File: config.mk
export PLATFORM = asap7
export DESIGN_NAME = pc_fetch_unit_flat
export DESIGN_NICKNAME = d
export VERILOG_FILES = /design/src/rtl/pc_fetch_unit_if.sv /design/src/rtl/pc_fetch_unit.sv /design/src/flat_wrapper.sv
export SDC_FILE = /design/constraint.sdc
export NUM_CORES = 1
export LEC_CHECK = 0
export ABC_AREA = 0
export BUFFER_PORTS_ARGS = -buffer_cell BUFx2_ASAP7_75t_R
export CELL_PAD_IN_SITES_DETAIL_PLACEMENT = 0
export CELL_PAD_IN_SITES_GLOBAL_PLACEMENT = 2
export CORE_UTILIZATION = 24
export CORNER = BC
export CTS_CLUSTER_DIAMETER = 20
export DETAILED_ROUTE_END_ITERATION = 16
export PLACE_DENSITY = 0.68
export REMOVE_ABC_BUFFERS = 1
export SLEW_MARGIN = 20
export SYNTH_ARGS = -nofsm -noshare
export SYNTH_HDL_FRONTEND = slang
export SYNTH_SLANG_ARGS = --single-unit
File: constraint.sdc
# times in ps, capacitances in fF
create_clock -name clk -period 428 [get_ports clk]
set_clock_uncertainty 5 [all_clocks]
set_input_delay 64.2 -clock clk [delete_from_list [all_inputs] [get_ports clk]]
set_output_delay 64.2 -clock clk [all_outputs]
set_load 1 [all_outputs]
File: src/rtl/pc_fetch_unit_if.sv
// Fetch-unit bus bundle: instruction-memory request/response channel plus
// the valid/ready channel that hands tagged instructions to decode.
interface pc_fetch_unit_if;
  logic        imem_req;
  logic [31:0] imem_addr;
  logic        imem_ready;
  logic        imem_rvalid;
  logic [31:0] imem_rdata;
  logic        instr_valid;
  logic        instr_ready;
  logic [31:0] instr;
  logic [31:0] instr_pc;

  modport master (
    output imem_req,
    output imem_addr,
    input  imem_ready,
    input  imem_rvalid,
    input  imem_rdata,
    output instr_valid,
    input  instr_ready,
    output instr,
    output instr_pc
  );

  modport slave (
    input  imem_req,
    input  imem_addr,
    output imem_ready,
    output imem_rvalid,
    output imem_rdata,
    input  instr_valid,
    output instr_ready,
    input  instr,
    input  instr_pc
  );
endinterface

File: src/rtl/pc_fetch_unit.sv
// Program-counter fetch unit: one outstanding word-addressed fetch, hands each
// instruction to decode and applies redirects, discarding stale responses.
module pc_fetch_unit #(
  parameter logic [31:0] RESET_PC = 32'h0000_0000
) (
  input  logic                   clk,
  input  logic                   rst_n,
  input  logic                   pc_src,
  input  logic [31:0]            target_address,
  pc_fetch_unit_if.master        bus
);

  typedef enum logic [1:0] {
    ST_FETCH = 2'd0,
    ST_WAIT  = 2'd1,
    ST_HOLD  = 2'd2
  } state_t;

  state_t      r_state;
  logic [31:0] r_pc;
  logic [31:0] r_fetch_pc;
  logic        r_drop;
  logic        r_instr_valid;
  logic [31:0] r_instr;
  logic [31:0] r_instr_pc;

  state_t      w_state_nxt;
  logic [31:0] w_pc_nxt;
  logic [31:0] w_fetch_pc_nxt;
  logic        w_drop_nxt;
  logic        w_instr_valid_nxt;
  logic [31:0] w_instr_nxt;
  logic [31:0] w_instr_pc_nxt;

  function automatic logic [31:0] f_pc_inc(input logic [31:0] pc);
    f_pc_inc = pc + 32'd1;
  endfunction

  // Next-state and next-value logic; a redirect outranks every non-reset event.
  always_comb begin
    w_state_nxt       = r_state;
    w_pc_nxt          = r_pc;
    w_fetch_pc_nxt    = r_fetch_pc;
    w_drop_nxt        = r_drop;
    w_instr_valid_nxt = r_instr_valid;
    w_instr_nxt       = r_instr;
    w_instr_pc_nxt    = r_instr_pc;

    if (pc_src) begin
      w_pc_nxt          = target_address;
      w_instr_valid_nxt = 1'b0;
      case (r_state)
        ST_FETCH: begin
          if (bus.imem_ready) begin
            // The old request is already accepted; its response must be eaten.
            w_fetch_pc_nxt = r_pc;
            w_drop_nxt     = 1'b1;
            w_state_nxt    = ST_WAIT;
          end else begin
            w_state_nxt = ST_FETCH;
          end
        end
        ST_WAIT: begin
          if (bus.imem_rvalid) begin
            w_drop_nxt  = 1'b0;
            w_state_nxt = ST_FETCH;
          end else begin
            w_drop_nxt  = 1'b1;
            w_state_nxt = ST_WAIT;
          end
        end
        ST_HOLD: begin
          w_state_nxt = ST_FETCH;
        end
        default: begin
          w_drop_nxt  = 1'b0;
          w_state_nxt = ST_FETCH;
        end
      endcase
    end else begin
      case (r_state)
        ST_FETCH: begin
          if (bus.imem_ready) begin
            w_fetch_pc_nxt = r_pc;
            w_state_nxt    = ST_WAIT;
          end else begin
            w_state_nxt = ST_FETCH;
          end
        end
        ST_WAIT: begin
          if (bus.imem_rvalid) begin
            if (r_drop) begin
              w_drop_nxt  = 1'b0;
              w_state_nxt = ST_FETCH;
            end else begin
              w_instr_nxt       = bus.imem_rdata;
              w_instr_pc_nxt    = r_fetch_pc;
              w_instr_valid_nxt = 1'b1;
              w_pc_nxt          = f_pc_inc(r_fetch_pc);
              w_state_nxt       = ST_HOLD;
            end
          end else begin
            w_state_nxt = ST_WAIT;
          end
        end
        ST_HOLD: begin
          if (bus.instr_ready) begin
            w_instr_valid_nxt = 1'b0;
            w_state_nxt       = ST_FETCH;
          end else begin
            w_state_nxt = ST_HOLD;
          end
        end
        default: begin
          w_instr_valid_nxt = 1'b0;
          w_drop_nxt        = 1'b0;
          w_state_nxt       = ST_FETCH;
        end
      endcase
    end
  end

  // State and datapath registers with synchronous active-low reset.
  always_ff @(posedge clk) begin
    if (!rst_n) begin
      r_state       <= ST_FETCH;
      r_pc          <= RESET_PC;
      r_fetch_pc    <= 32'h0000_0000;
      r_drop        <= 1'b0;
      r_instr_valid <= 1'b0;
      r_instr       <= 32'h0000_0000;
      r_instr_pc    <= 32'h0000_0000;
    end else begin
      r_state       <= w_state_nxt;
      r_pc          <= w_pc_nxt;
      r_fetch_pc    <= w_fetch_pc_nxt;
      r_drop        <= w_drop_nxt;
      r_instr_valid <= w_instr_valid_nxt;
      r_instr       <= w_instr_nxt;
      r_instr_pc    <= w_instr_pc_nxt;
    end
  end

  assign bus.imem_req    = (r_state == ST_FETCH);
  assign bus.imem_addr   = r_pc;
  assign bus.instr_valid = r_instr_valid;
  assign bus.instr       = r_instr;
  assign bus.instr_pc    = r_instr_pc;

endmodule

File: src/flat_wrapper.sv
// flat-port wrapper written by rule: the top's interface ports become plain ports
module pc_fetch_unit_flat 
#(
  parameter logic [31:0] RESET_PC = 32'h0000_0000
)
  (clk, rst_n, pc_src, target_address, bus_imem_req, bus_imem_addr, bus_imem_ready, bus_imem_rvalid, bus_imem_rdata, bus_instr_valid, bus_instr_ready, bus_instr, bus_instr_pc);
  pc_fetch_unit_if bus_i ();
  input  logic clk;
  input  logic rst_n;
  input  logic pc_src;
  input  logic [31:0] target_address;
  output wire logic [$bits(bus_i.imem_req)-1:0] bus_imem_req;
  output wire logic [$bits(bus_i.imem_addr)-1:0] bus_imem_addr;
  input wire logic [$bits(bus_i.imem_ready)-1:0] bus_imem_ready;
  input wire logic [$bits(bus_i.imem_rvalid)-1:0] bus_imem_rvalid;
  input wire logic [$bits(bus_i.imem_rdata)-1:0] bus_imem_rdata;
  output wire logic [$bits(bus_i.instr_valid)-1:0] bus_instr_valid;
  input wire logic [$bits(bus_i.instr_ready)-1:0] bus_instr_ready;
  output wire logic [$bits(bus_i.instr)-1:0] bus_instr;
  output wire logic [$bits(bus_i.instr_pc)-1:0] bus_instr_pc;
  assign bus_imem_req = bus_i.imem_req;
  assign bus_imem_addr = bus_i.imem_addr;
  assign bus_i.imem_ready = bus_imem_ready;
  assign bus_i.imem_rvalid = bus_imem_rvalid;
  assign bus_i.imem_rdata = bus_imem_rdata;
  assign bus_instr_valid = bus_i.instr_valid;
  assign bus_i.instr_ready = bus_instr_ready;
  assign bus_instr = bus_i.instr;
  assign bus_instr_pc = bus_i.instr_pc;
  pc_fetch_unit #(.RESET_PC(RESET_PC)) u_core (.clk(clk), .rst_n(rst_n), .pc_src(pc_src), .target_address(target_address), .bus(bus_i));
endmodule
# Word-level counts from Yosys, hierarchy flattened
# Cells that the tools add are included.
classes:
  n_addsub: 1
  n_lt_le_gt_ge: 0
  n_mul: 0
  bitwise_logic: 4
  eq_ne: 10
  div_mod_pow: 0
  n_reduce_logical: 10
  shifts: 0
  n_mux: 22
op_table:
  columns: ["op", "n"]
  rows:
  - ["$mux W32", 4]
  - ["$add A32 B1 Y32 const B", 1]
  - ["$reduce_and A4 Y1", 3]
  - ["$ne A2 B2 Y1 const B", 5]
  - ["$mux W1", 9]
  - ["$mux W2", 4]
  - ["$pmux W1 S3", 2]
  - ["$pmux W2 S3", 1]
  - ["$not A1 Y1", 4]
  - ["$pmux W2 S2", 1]
  - ["$reduce_bool A2 Y1", 2]
  - ["$reduce_or A2 Y1", 2]
  - ["$ne A3 B2 Y1 const B", 1]
  - ["$ne A3 B3 Y1 const B", 1]
  - ["$reduce_and A3 Y1", 1]
  - ["$eq A2 B1 Y1 const B", 1]
  - ["$eq A2 B2 Y1 const B", 1]
  - ["$logic_not A2 Y1", 1]
  - ["$ne A2 B1 Y1 const B", 1]
  - ["$pmux W1 S2", 1]
  - ["$reduce_and A2 Y1", 1]
totals:
  latchBits: 0
  output_inout_bits: 98
  regBits: 132
  in_bits: 70
  rom_bits: 0
  word_cells: 54
  mem_count: 0
  ram_bits: 0

# Depth between registers and ports, before layout
# Gate-level depths: netlist of the first run.
depth:
  word_depth: 5
  ltp_mapped: 8
  ltp_nobuf: 5

# Least setup slack after synthesis of the first run
# No wires, ideal clock.
synth_timing:
  path_kind: "register -> register"
  start: "register u_core.r_fetch_pc[1]"
  end: "register u_core.r_pc[31], in the netlist u_core.bus.imem_addr[31]"
  required_ps: 413.8
  slack_ps: 204.2
  setup_time_ps: 9.2
  synth_period_minus_slack_ps: 223.8
  n_path_buf: 3
  t_arrival_ps: 209.7
  path_stages_with_launch: 9
  cell_sequence: "DFFHQNx1 OR5x1 BUFx3 OR4x1 BUFx6f OR2x2 BUFx6f OR3x1 AO32x1"
synth_via:
  elab_chain_cells: 5
synth_lines:
  columns: ["element", "line", "rtl"]
  rows:
  - ["from (decl)", "pc_fetch_unit.sv:21", "logic [31:0] r_fetch_pc;"]
  - ["from (signal assigned)", "pc_fetch_unit.sv:136", "r_fetch_pc <= w_fetch_pc_nxt;"]
  - ["$add A32 B1 Y32", "pc_fetch_unit.sv:36", "f_pc_inc = pc + 32'd1;"]
  - ["$mux W32", "pc_fetch_unit.sv:92", "if (r_drop) begin"]
  - ["$mux W32", "pc_fetch_unit.sv:91", "if (bus.imem_rvalid) begin"]
  - ["$mux W32", "pc_fetch_unit.sv:81", "case (r_state)"]
  - ["$mux W32", "pc_fetch_unit.sv:49", "if (pc_src) begin"]
  - ["to (signal assigned)", "pc_fetch_unit.sv:135", "r_pc <= w_pc_nxt;"]
  - ["to (decl)", "pc_fetch_unit.sv:20", "logic [31:0] r_pc;"]
# No other way between the ends. The select of a mux whose other input is x is not followed.
# A chain may end at the register's enable or synchronous reset.

# Worst setup path in the final report of the first run
layout_timing:
  start: "register u_core.r_state[0]"
  end: "register u_core.r_instr[0], in the netlist u_core.bus.instr[0]"
layout_via:
  elab_chain_cells: 2
layout_lines:
  columns: ["element", "line", "rtl"]
  rows:
  - ["from (decl)", "pc_fetch_unit.sv:19", "state_t r_state;"]
  - ["from (signal assigned)", "pc_fetch_unit.sv:134", "r_state <= w_state_nxt;"]
  - ["$eq A2 B1 Y1", "pc_fetch_unit.sv:81", null]
  - ["$reduce_and A4 Y1 (no line)", null, null]
  - ["to (signal assigned)", "pc_fetch_unit.sv:139", "r_instr <= w_instr_nxt;"]
  - ["to (decl)", "pc_fetch_unit.sv:24", "logic [31:0] r_instr;"]
# No other way between the ends.

==> impl.org, run 1 <==
** Outcome
- The run finished with clean final reports.

** Global route
- For this run, global-route usage on M4 was measured as 0.02789.
- The via count of the first global-routing pass came to 6403.
- Most congested layer reported by global routing :: M2
- Total global routing overflow :: 0
- Largest net degree at the start of global routing :: 67
- Tot GR Track Use :: 0.06522
- The first global-routing pass estimated 3648 um of wire.
- For this run, global-route usage on M3 was measured as 0.1236.
- In the global route stage, M2 resource usage came out at 0.1521.

** Cells and area
- For this run, the post-layout net count is 926.
- The finished layout holds 1011 standard cells, fillers aside.
- Commonest cells after routing, fill and taps aside :: 168 x BUFx2, 134 x INVx1, 132 x DFFHQNx1
- The number of antenna diodes in the final layout is 0.
- The library cell used most frequently in the layout, excluding fill and tap cells, is BUFx2.
- Fraction of layout cells with a size suffix above 1 :: 0.4384
- Relative to the synthesized area, the layout overhead comes to 21.21%.
- The finished cells cover 108.8 sq um.
- Final core utilization :: 0.2944

** CTS
- Number of buffers inserted during clock tree synthesis :: 17
- Buffers inserted to repair hold after CTS numbered 0.
- Root buffer cell :: BUFx4
- Quantity of gates resized following cts :: 0
- Clock slew at reported path FFs :: 12 ps
- CTS saw 132 sinks.
- The clock passes through at most 2 buffers.
- TritonCTS built the clock tree.
- Skew-Pair Late Insertion Delay :: 63 ps
- Post-CTS Setup Bufs :: 0
- The H-tree was split into 4 levels.

** Floorplan
- Horizontal extent of the die :: 21.34 um
- Starting density of the core :: 0.2429
- Number of placement rows :: 71
- Top-level I/O count :: 168
- The die covers 455.4 sq um.
- Measured along the y axis, the die boundary spans 21.34 um.
- Core Box Area :: 369.6 sq um

** Worst setup path
- In this run the critical register-to-register path is launched from u_core.r_state[0].
- Required time of the worst setup path :: 482 ps
- The worst setup path is launched from a flop.
- The critical path in this run is classified as flop to flop.
- Worst setup path endpoint :: u_core.bus.instr[0]
- STA classifies the critical path endpoint as a flop.
- The worst register-to-register path has a depth of 5.
- In this run the worst path has a maximum fanout of 66.
- The endpoint identified for the worst register-to-register timing path is u_core.bus.instr[0].
- Setup crit start :: u_core.r_state[0]
- Register-to-register setup slack :: 158 ps
- Arrival time of data at the critical path endpoint :: 324 ps

** Drt
- For this run, the detailed router's first-pass iteration total came to 4.
- Vias :: 6940
- WL final :: 2469 um
- For this block, the initial DRC count from the detailed router was 142.
- Antenna-violating nets left :: 0
- After detailed routing, the number of remaining DRC violations is 0.
- Using the TritonRoute via totals, the vias-per-cell ratio works out to 6.864.
- Avg WL per Cell :: 2.442 um

** Synth
- Yosys warnings :: 1
- The cell count after synthesis came out at 720.
- Predominant post-synthesis flop cell :: DFFHQNx1
- Of the synthesized area, sequential elements account for 0.4288.
- Syn avg cell area :: 0.1247 sq um
- Counting flops with an async set or reset pin after synthesis yields a share of 0.
- Flip-flop and latch count after synthesis :: 132
- The synthesized netlist contains 29 unique library cells.
- Post-Synthesis Cell Area :: 89.77 sq um

** STA
- Final clock period utilization by the worst path :: 0.6304
- After routing, the total negative slack on setup checks comes to 0 ps.
- At the pin with the least slew margin, the transition time is 177.2 ps.
- Max-slew headroom :: 0.4462
- Maximum achievable frequency :: 3706 MHz
- Max-slew violation total from the final report :: 0
- Final worst hold slack :: 13.86 ps
- Total count of hold-check failures in the final report :: 0
- Fin crit period :: 269.8 ps
- Setup violations remaining at the end of the flow were counted as 0.
- Setup repair after global routing left no endpoint under its margin.

** Min path
- Classification of the worst-slack hold path :: primary input to flop

** Place
- Buffers placed on the I/O ports in this run total 167.
- Hpwl dp :: 1638 um
- The congestion estimate from routability-driven global placement came to 0.5151.
- Cell Area, Placed :: 102.7 sq um
- Instance count after placement with tap cells included :: 979

** Run
- Count of max-cap constraint violations :: 0

** Power
- For this design the ratio of total power to cell area is 11840 nW/um^2.
- Worst ir drop on vdd :: 0.003358 V
- In this run the static leakage power is 69.72 nW.
-- sequential cells by signal, summed over array words and instances, names as in the netlist --
name and cells:
u_core.r_state 2, u_core.r_fetch_pc 32, u_core.bus.instr_valid 1, u_core.r_drop 1, u_core.bus.imem_addr 32, u_core.bus.instr 32
u_core.bus.instr_pc 32
-- cell families (layout without fill, tap and decap cells) --
group	after synthesis	count (layout)	share of synthesized area
xor+xnor	10	10	0.01835
compound gates	258	258	0.3081
flops	132	132	0.4288
simple gates	126	126	0.1293
buf+inv	194	343	0.1155
-- layout make-up --
cell class,count,area (sq um)
Inverter,135,5.919
Tap cell,142,4.141
Fill cell,1739,260.7
Clock inverter,6,0.5540
Sequential cell,132,38.49
Clock buffer,26,5.570
Multi-Input combinational cell,394,41.00
Timing Repair Buffer,176,13.14
-- layer usage --
| metal | vias up | wire [um] |
|---|---|---|
| M5 | 0 | 66 |
| M7 | - | 0 |
| M4 | 82 | 202 |
| M2 | 3802 | 1072 |
| M1 | 2720 | - |
| M3 | 336 | 1127 |
| M6 | 0 | 0 |
-- worst max-delay path, cell delays in order (launching register included) --
cell and delay, ps:
DFFHQNx1 52, INVx1 21, AND4x2 58, NAND2x2 8
BUFx3 51, OA211x2 45
-- power breakdown --
part           total [mW]  switching [mW]  internal (mW)
Sequential          0.527          0.0239          0.503
Clock               0.586           0.212          0.374
Combinational       0.175          0.0819         0.0934
Total                1.29           0.318          0.971
-- Yosys cell counts (2+ instances only) --
master | count | area, sq um
INVx1 | 135 | 5.905
DFFHQNx1 | 132 | 38.49
OA211x2 | 109 | 12.71
AO21x1 | 85 | 7.436
BUFx2 | 56 | 4.082
NAND2x1 | 40 | 3.499
OA21x2 | 27 | 2.756
AO22x1 | 17 | 2.231
OR3x1 | 17 | 1.487
AND3x1 | 15 | 1.312
NOR2x1 | 14 | 1.225
AND2x2 | 12 | 1.050
OAI21x1 | 11 | 1.283
OR4x1 | 8 | 0.8165
OR2x2 | 7 | 0.6124
XNOR2x2 | 7 | 1.123
AO32x1 | 6 | 0.6998
OR4x2 | 4 | 0.4666
OR5x1 | 4 | 0.4666
XNOR2x1 | 3 | 0.5249
BUFx6f | 2 | 0.2916
NOR3x1 | 2 | 0.3208
-- how the worst min path moves through the flow --
stage / from / end / depth (start not counted)
after floorplan: u_core.bus.instr_valid / u_core.bus.instr_valid / 2
after global placement: u_core.bus.instr_valid / u_core.bus.instr_valid / 2
after detailed placement: u_core.bus.instr_valid / u_core.bus.instr_valid / 2
after CTS: bus_imem_ready / u_core.r_state[0] / 2
after global routing: bus_imem_ready / u_core.r_state[0] / 2
final: bus_imem_ready / u_core.r_state[0] / 2
-- metrics by stage --
stage	worst slack, ps	power [mW]
3_5_place_dp	146.0	0.7178
3_3_place_gp	149.2	0.7179
2_1_floorplan	-35.89	0.6583
5_1_grt	144.2	1.325
4_1_cts	159.5	1.301
6_report	158.2	1.289
Power figures use the tool's default switching activity.
==> run 2, diff against run 1 <==
clock period = 280 ps   (was 428 ps; I/O delays follow)
==> run 2 against run 1 <==
Compared with the run above:
- count of clock-buffer cells in the layout rose by 1
- worst hold slack got worse by 10 ps
- core utilization rose by 1.6 points
- register-to-register slack got worse by 120 ps
- critical endpoint is now u_core.bus.instr[9]
- highest routed layer unchanged
==> impl.org, run 2 (synthesis results as in run 1) <==
** CTS
- Htree depth :: 4
- Clock-pin slew was measured on the worst setup and hold paths at 13 ps.
- Skew-Pair Late Insertion Delay :: 64 ps
- TritonCTS built the clock tree.
- Root buffer cell :: BUFx4
- Counting every sink on the clock net gives 132.
- Number of buffers inserted during clock tree synthesis :: 17
- Counting along the longest clock path gives a buffer depth of 2.

** Floorplan
- The die is 21.34 um tall.
- The initial utilization of the core area, before any placement, comes to 0.2429.
- In this run the standard cell core region covers 369.6 sq um.
- The floorplan step set the die width to 21.34 um.
- During I/O placement, the number of pins put on the boundary was 168.
- The floorplan has 71 rows.
- Floorplan die area :: 455.4 sq um

** Cells and area
- Across the whole layout, storage elements account for 38.49 sq um.
- Summing all multi-input logic gate instances after layout gives 41.00 sq um.
- Final core utilization :: 0.3105
- Relative to the synthesized area, the layout overhead comes to 27.82%.
- Excluding fillers, the count of instances in the completed layout stands at 1078.
- The net count of the finished layout is 993.
- Leaving out fill and tap cells, the most frequent cell in the layout is BUFx2.
- Fill cells :: 1817
- After routing the design area is 114.7 sq um.
- In the layout the commonest cells are 227 x BUFx2, 134 x INVx1, 132 x DFFHQNx1.
- Of the cells placed in the final design, the portion with a size suffix greater than 1 is 0.4786.
- 0 antenna diodes ended up in the layout.

** STA
- Final setup fails :: 0
- Least-Margin Pin Slew :: 159.5 ps
- Setup slack after layout :: 40.66 ps
- Setup repair after global routing left no endpoint under its margin.
- Total count of hold-check failures in the final report :: 0
- For the finished layout, the period the worst path requires is 239.3 ps.
- Of the available clock period, the critical path in the final layout requires 0.8548.
- Max-slew violation total from the final report :: 0
- Max-slew headroom :: 0.5017
- Maximum achievable frequency :: 4178 MHz

** Worst setup path
- Setup slack on the worst reg-to-reg path comes out at 41 ps.
- Cells along the critical path :: INVx1 -> AND4x2 -> NAND2x2 -> BUFx6f -> OA211x2
- Element type at the critical path end :: flop
- The endpoint identified for the worst register-to-register timing path is u_core.bus.instr[9].
- Worst Setup Path Type :: flop to flop
- The startpoint identified for the worst register-to-register timing path is u_core.r_state[0].
- Setup crit start :: u_core.r_state[0]
- The slowest stage of the critical path is the DFFHQNx1 cell.
- Stage delay of the slowest cell on the critical path :: 51 ps
- Type of origin of the critical path :: flop
- In this run the worst path has a maximum fanout of 25.
- Required time of the worst setup path :: 334 ps
- The worst register-to-register path has a depth of 5.
- Arrival time of data at the critical path endpoint :: 294 ps

** Drt
- Summing over every cut layer, the via total after detailed routing is 7110.
- Via density per instance :: 6.596
- Violation count after the first detailed-route iteration :: 217
- Avg WL per Cell :: 2.339 um
- WL final :: 2521 um
- The count of nets left with antenna violations once routing finished came out at 0.
- Detailed-router iteration count before antenna repair :: 4
- After detailed routing, the number of remaining DRC violations is 0.

** Power
- Post-route total power :: 2.034 mW
- Of the total power, the clock network draws 0.460.
- Switching power :: 0.4925 mW
- Internal power :: 1.542 mW
- Pwr/cell area :: 17730 nW/um^2
- In this run the static leakage power is 74.06 nW.
- Of the total power, combinational logic draws 0.144.
- Part of the power in registers :: 0.396
- Fraction of power spent switching nets :: 0.2421
- VDD sags by at most 0.005215 V.

** Global route
- Grt M4 use :: 0.03104
- Tot GR Track Use :: 0.06714
- For this run the aggregate overflow at the end of global routing stands at 0.
- The first global-routing pass estimated 3792 um of wire.
- Entering global routing, the biggest net connects 57 pins.
- GR Util M3 :: 0.1271
- Vias in the first global route :: 6773
- M2 track demand over resource in global routing :: 0.1539
- M2 is the most crowded layer.

** Place
- Instance count after placement with tap cells included :: 988
- Cell Area, Placed :: 103.9 sq um
- Hpwl dp :: 1755 um
- Setup WS pre-CTS :: 40.79 ps
- Routability congestion estimate :: 0.5242
- During placement, the flow inserted port buffers numbering 167.

** Run
- Max-cap violations in this run came to 0.

** Outcome
- Status :: finished clean

** Min path
- The worst hold path terminates at u_core.bus.imem_addr[8].
- The worst hold path was traced through 3 stages.
- In this run the most critical hold path is launched from target_address[8].
- The tightest min-delay check is of the primary input to flop type.
-- run 2: cell count changes in the layout (fill, tap and decap cells not counted) --
cell          previous run  this run
CKINVDCx5p33             0         1
BUFx3                    6         8
BUFx2                  168       227
INVx3                    3         2
BUFx6f                   3        10
BUFx24                   3         4
INVx5                    1         2
BUFx4f                   3         2
INVx6                    2         0
-- run 2: worst max path at each step --
stage / to / cells after the start
final: u_core.bus.instr[9] / 5
after global routing: u_core.bus.instr[9] / 5
after CTS: u_core.bus.imem_addr[29] / 5
after detailed placement: u_core.bus.imem_addr[31] / 5
after global placement: u_core.bus.imem_addr[31] / 5
after floorplan: u_core.bus.instr[0] / 4
-- run 2: critical path, delay by kind of cell (launching register included) --
family,cells,cell delay [ps]
AOI/OAI and AO/OA,1,32
buffers and inverters,2,46
and+or+nand+nor,2,80
DFF,1,51
-- run 2: layer usage --
metal / vias up / wire [um]
M1: 2854 / -
M2: 3845 / 1110
M7: - / 0
M6: 0 / 0
M3: 319 / 1144
M4: 92 / 199
M5: 0 / 66
-- run 2: area by class of cell --
cell class	instances	area share
clock buffers	27	0.05197
multi-input cells	394	0.3573
well taps	142	0.03609
repair buffers	243	0.1618
clock inverters	5	0.005845
flip-flops and latches	132	0.3354
inverters	135	0.05159
-- run 2: stage by stage --
step	TNS, ps	hold WS [ps]
5_1_grt	0	0.01513
6_report	0	3.515
4_1_cts	0	0.1822
3_3_place_gp	0	41.56
2_1_floorplan	-13229	36.46
3_5_place_dp	0	42.15
-- run 2: power by group through the flow --
| stage | clock (mW) | sequential [mW] | combinational [mW] |
|---|---|---|---|
| finish | 0.937 | 0.806 | 0.292 |
| CTS | 0.953 | 0.806 | 0.295 |
| global placement | 0 | 0.827 | 0.276 |
| detailed placement | 0 | 0.827 | 0.276 |
| floorplan | 0 | 0.822 | 0.184 |
| global route | 0.974 | 0.808 | 0.310 |
-- run 2: repair_timing --
item,4_1_cts,5_1_grt
endpoints found under the hold margin,55,3
setup buffers,0,0
resized for setup,0,0
hold buffers,55,3
endpoints found under the setup margin,0,0
==> run 3, diff against run 2 <==
CORE_ASPECT_RATIO = 0.5   (was unset)
==> run 3 against run 2 <==
Compared with the run above:
- count of clock-buffer cells in the layout is 1 higher
- first-iteration DRC count fell by 19%
- wire length down 3.8%
- register-to-register slack gained 12 ps
- combinational power fell by 3%
- sequential cell count unchanged
- sequential power hardly changed
- final area fell by 1.2%
- setup slack better by 12 ps
- non-clock buffer count is 22 lower
- critical endpoint is now u_core.bus.imem_addr[0]
- largest cell class unchanged
==> impl.org, run 3 (synthesis results as in run 1) <==
** STA
- Final worst hold slack :: 3.337 ps
- The final hold violation count is 0.
- For the pin with the worst max-slew slack, the measured transition is 117.5 ps.
- Setup repair after global routing left no endpoint under its margin.
- Max-slew headroom :: 0.6329
- Final setup fails :: 0
- The total count of max-transition violations in the final report came to 0.
- Fin crit period :: 227.5 ps
- Static timing analysis puts the maximum clock frequency at 4397 MHz.
- In the finished design, the share of the clock period the worst path needs comes to 0.8123.

** CTS
- CTS saw 132 sinks.
- Clock slew at reported path FFs :: 11 ps
- The number of clock buffers added by TritonCTS is 17.
- The clock passes through at most 2 buffers.
- In this run the clock root is driven by a BUFx8.
- TritonCTS built the clock tree.
- Post-CTS Setup Bufs :: 0
- Skew-Pair Late Insertion Delay :: 60 ps
- The H-tree was split into 4 levels.

** Worst setup path
- The number of buffers and inverters on the critical path is 2.
- Required time of the worst setup path :: 327 ps
- Register-to-register setup slack :: 53 ps
- STA classifies the critical path startpoint as a flop.
- Stage delay of the slowest cell on the critical path :: 50 ps
- In this run the worst path has a maximum fanout of 28.
- Worst Setup Path Type :: flop to flop
- Critical Path Slowest Stage Cell :: DFFHQNx1
- Data arrives at the worst endpoint at 275 ps.
- Cells along the critical path :: INVx1 -> AND4x2 -> BUFx3 -> NAND2x1 -> OA211x2 -> OA21x2
- In this design, the largest share of critical-path delay is due to simple AND/OR/NAND/NOR gates.
- The worst setup path is captured at a flop.

** Global route
- Vias in the first global route :: 6922
- The first global-routing pass estimated 3687 um of wire.
- Entering global routing, the biggest net connects 73 pins.
- Tot GR Track Use :: 0.06395
- The total overflow left after global routing is 0.

** Floorplan
- For this configuration, the core starts out at a cell density of 0.2434.
- Top-level I/O count :: 168
- The floorplan has 50 rows.
- The die covers 460.1 sq um.
- The total area inside the core boundary comes to 368.9 sq um.
- The die is 29.35 um wide.
- Die Span Y :: 15.68 um

** Cells and area
- Of the cells placed in the final design, the portion with a size suffix greater than 1 is 0.4661.
- Area Growth Syn to Fin :: 26.23%
- Antenna diode count :: 0
- At the end of the flow, the number of nets in the layout was 971.
- Commonest cells after routing, fill and taps aside :: 206 x BUFx2, 134 x INVx1, 132 x DFFHQNx1
- The library cell used most frequently in the layout, excluding fill and tap cells, is BUFx2.

** Place
- Input and output buffers added on the ports amount to 167.
- The HPWL after detailed placement is 1712 um.
- Routability congestion estimate :: 0.5331

** Drt
- Avg WL per Cell :: 2.331 um
- Via density per instance :: 6.955
- In this run the remaining antenna-violating nets after routing total 0.
- For this block, the initial DRC count from the detailed router was 176.
- The detailed router placed 7233 vias in this run.
- Detailed-router iteration count before antenna repair :: 4
- Wires add up to 2424 um.
- For this run, design rule violations remaining after detail routing come to 0.

** Power
- For this design the static power due to leakage is 73.95 nW.
- Pwr/cell area :: 19160 nW/um^2
- Post-route total power :: 2.171 mW
- Across the VDD grid, the largest voltage drop is 0.007182 V.

** Min path
- The path class of the tightest hold or removal check is primary input to flop.

** Outcome
- The run finished with clean final reports.

** Run
- Count of max-cap constraint violations :: 0
-- run 3: cell types whose count changed in the layout (fill, tap and decap cells not counted), moves of 2 or more --
cell | previous run | this run
BUFx24 | 4 | 1
BUFx3 | 8 | 13
BUFx2 | 227 | 206
BUFx12 | 2 | 4
BUFx16f | 0 | 16
BUFx6f | 10 | 5
BUFx10 | 16 | 0
-- run 3: layer usage --
metal,share of wire,global-route usage,vias to the layer above,wire length (um)
M7,0,0,-,0
M6,0,0,0,0
M5,0.066,0.02663,0,159
M4,0.045,0.01710,184,109
M3,0.50,0.1323,340,1200
M2,0.39,0.1349,3897,954
M1,-,-,2812,-
-- run 3: path summary, 6_finish.rpt --
kind | start | end | depth (start not counted)
setup / recovery | u_core.r_state[0] | u_core.bus.imem_addr[0] | 6
hold / removal | target_address[6] | u_core.bus.imem_addr[6] | 3
setup reg to reg | u_core.r_state[0] | u_core.bus.imem_addr[0] | 6
hold reg to reg | u_core.bus.instr_valid | u_core.bus.instr_valid | 2
-- run 3: where the power goes --
group          switching [mW]  leakage, nW  internal (mW)  total (mW)
logic                   0.130         45.1          0.153       0.283
clock network           0.347         7.36          0.733        1.08
registers              0.0359         21.5          0.771       0.807
-- run 3: final cells by class --
| type | count | area [sq um] |
|---|---|---|
| timing repair buffer | 221 | 16.66 |
| inverter | 135 | 5.919 |
| clock inverter | 4 | 0.3208 |
| multi-input combinational | 394 | 41.00 |
| clock buffer | 28 | 7.246 |
| fill | 1751 | 255.6 |
| sequential | 132 | 38.49 |
| tap | 126 | 3.674 |
-- run 3: worst reg2reg max path, stage delays in order (launching register included) --
cell and delay [ps]:
DFFHQNx1 50, INVx1 21, AND4x2 48, BUFx3 39
NAND2x1 14, OA211x2 27, OA21x2 17
-- run 3: through the flow --
step | std cells | setup WS, ps | util | cell area, sq um | setup TNS [ps]
after global routing | 1040 | 43.87 | 0.3072 | 113.3 | 0
after floorplan | 661 | -183.9 | - | 85.31 | -13229
final | 1040 | 52.55 | 0.3072 | 113.3 | 0
after global placement | 972 | 56.49 | 0.2796 | 103.1 | 0
after detailed placement | 972 | 54.56 | 0.2796 | 103.1 | 0
after CTS | 1040 | 53.03 | 0.3072 | 113.3 | 0
-- run 3: repair_timing --
action | CTS | global route
hold buffers | 36 | 0
hold endpoints to repair | 36 | 0
resized for setup | 0 | 0
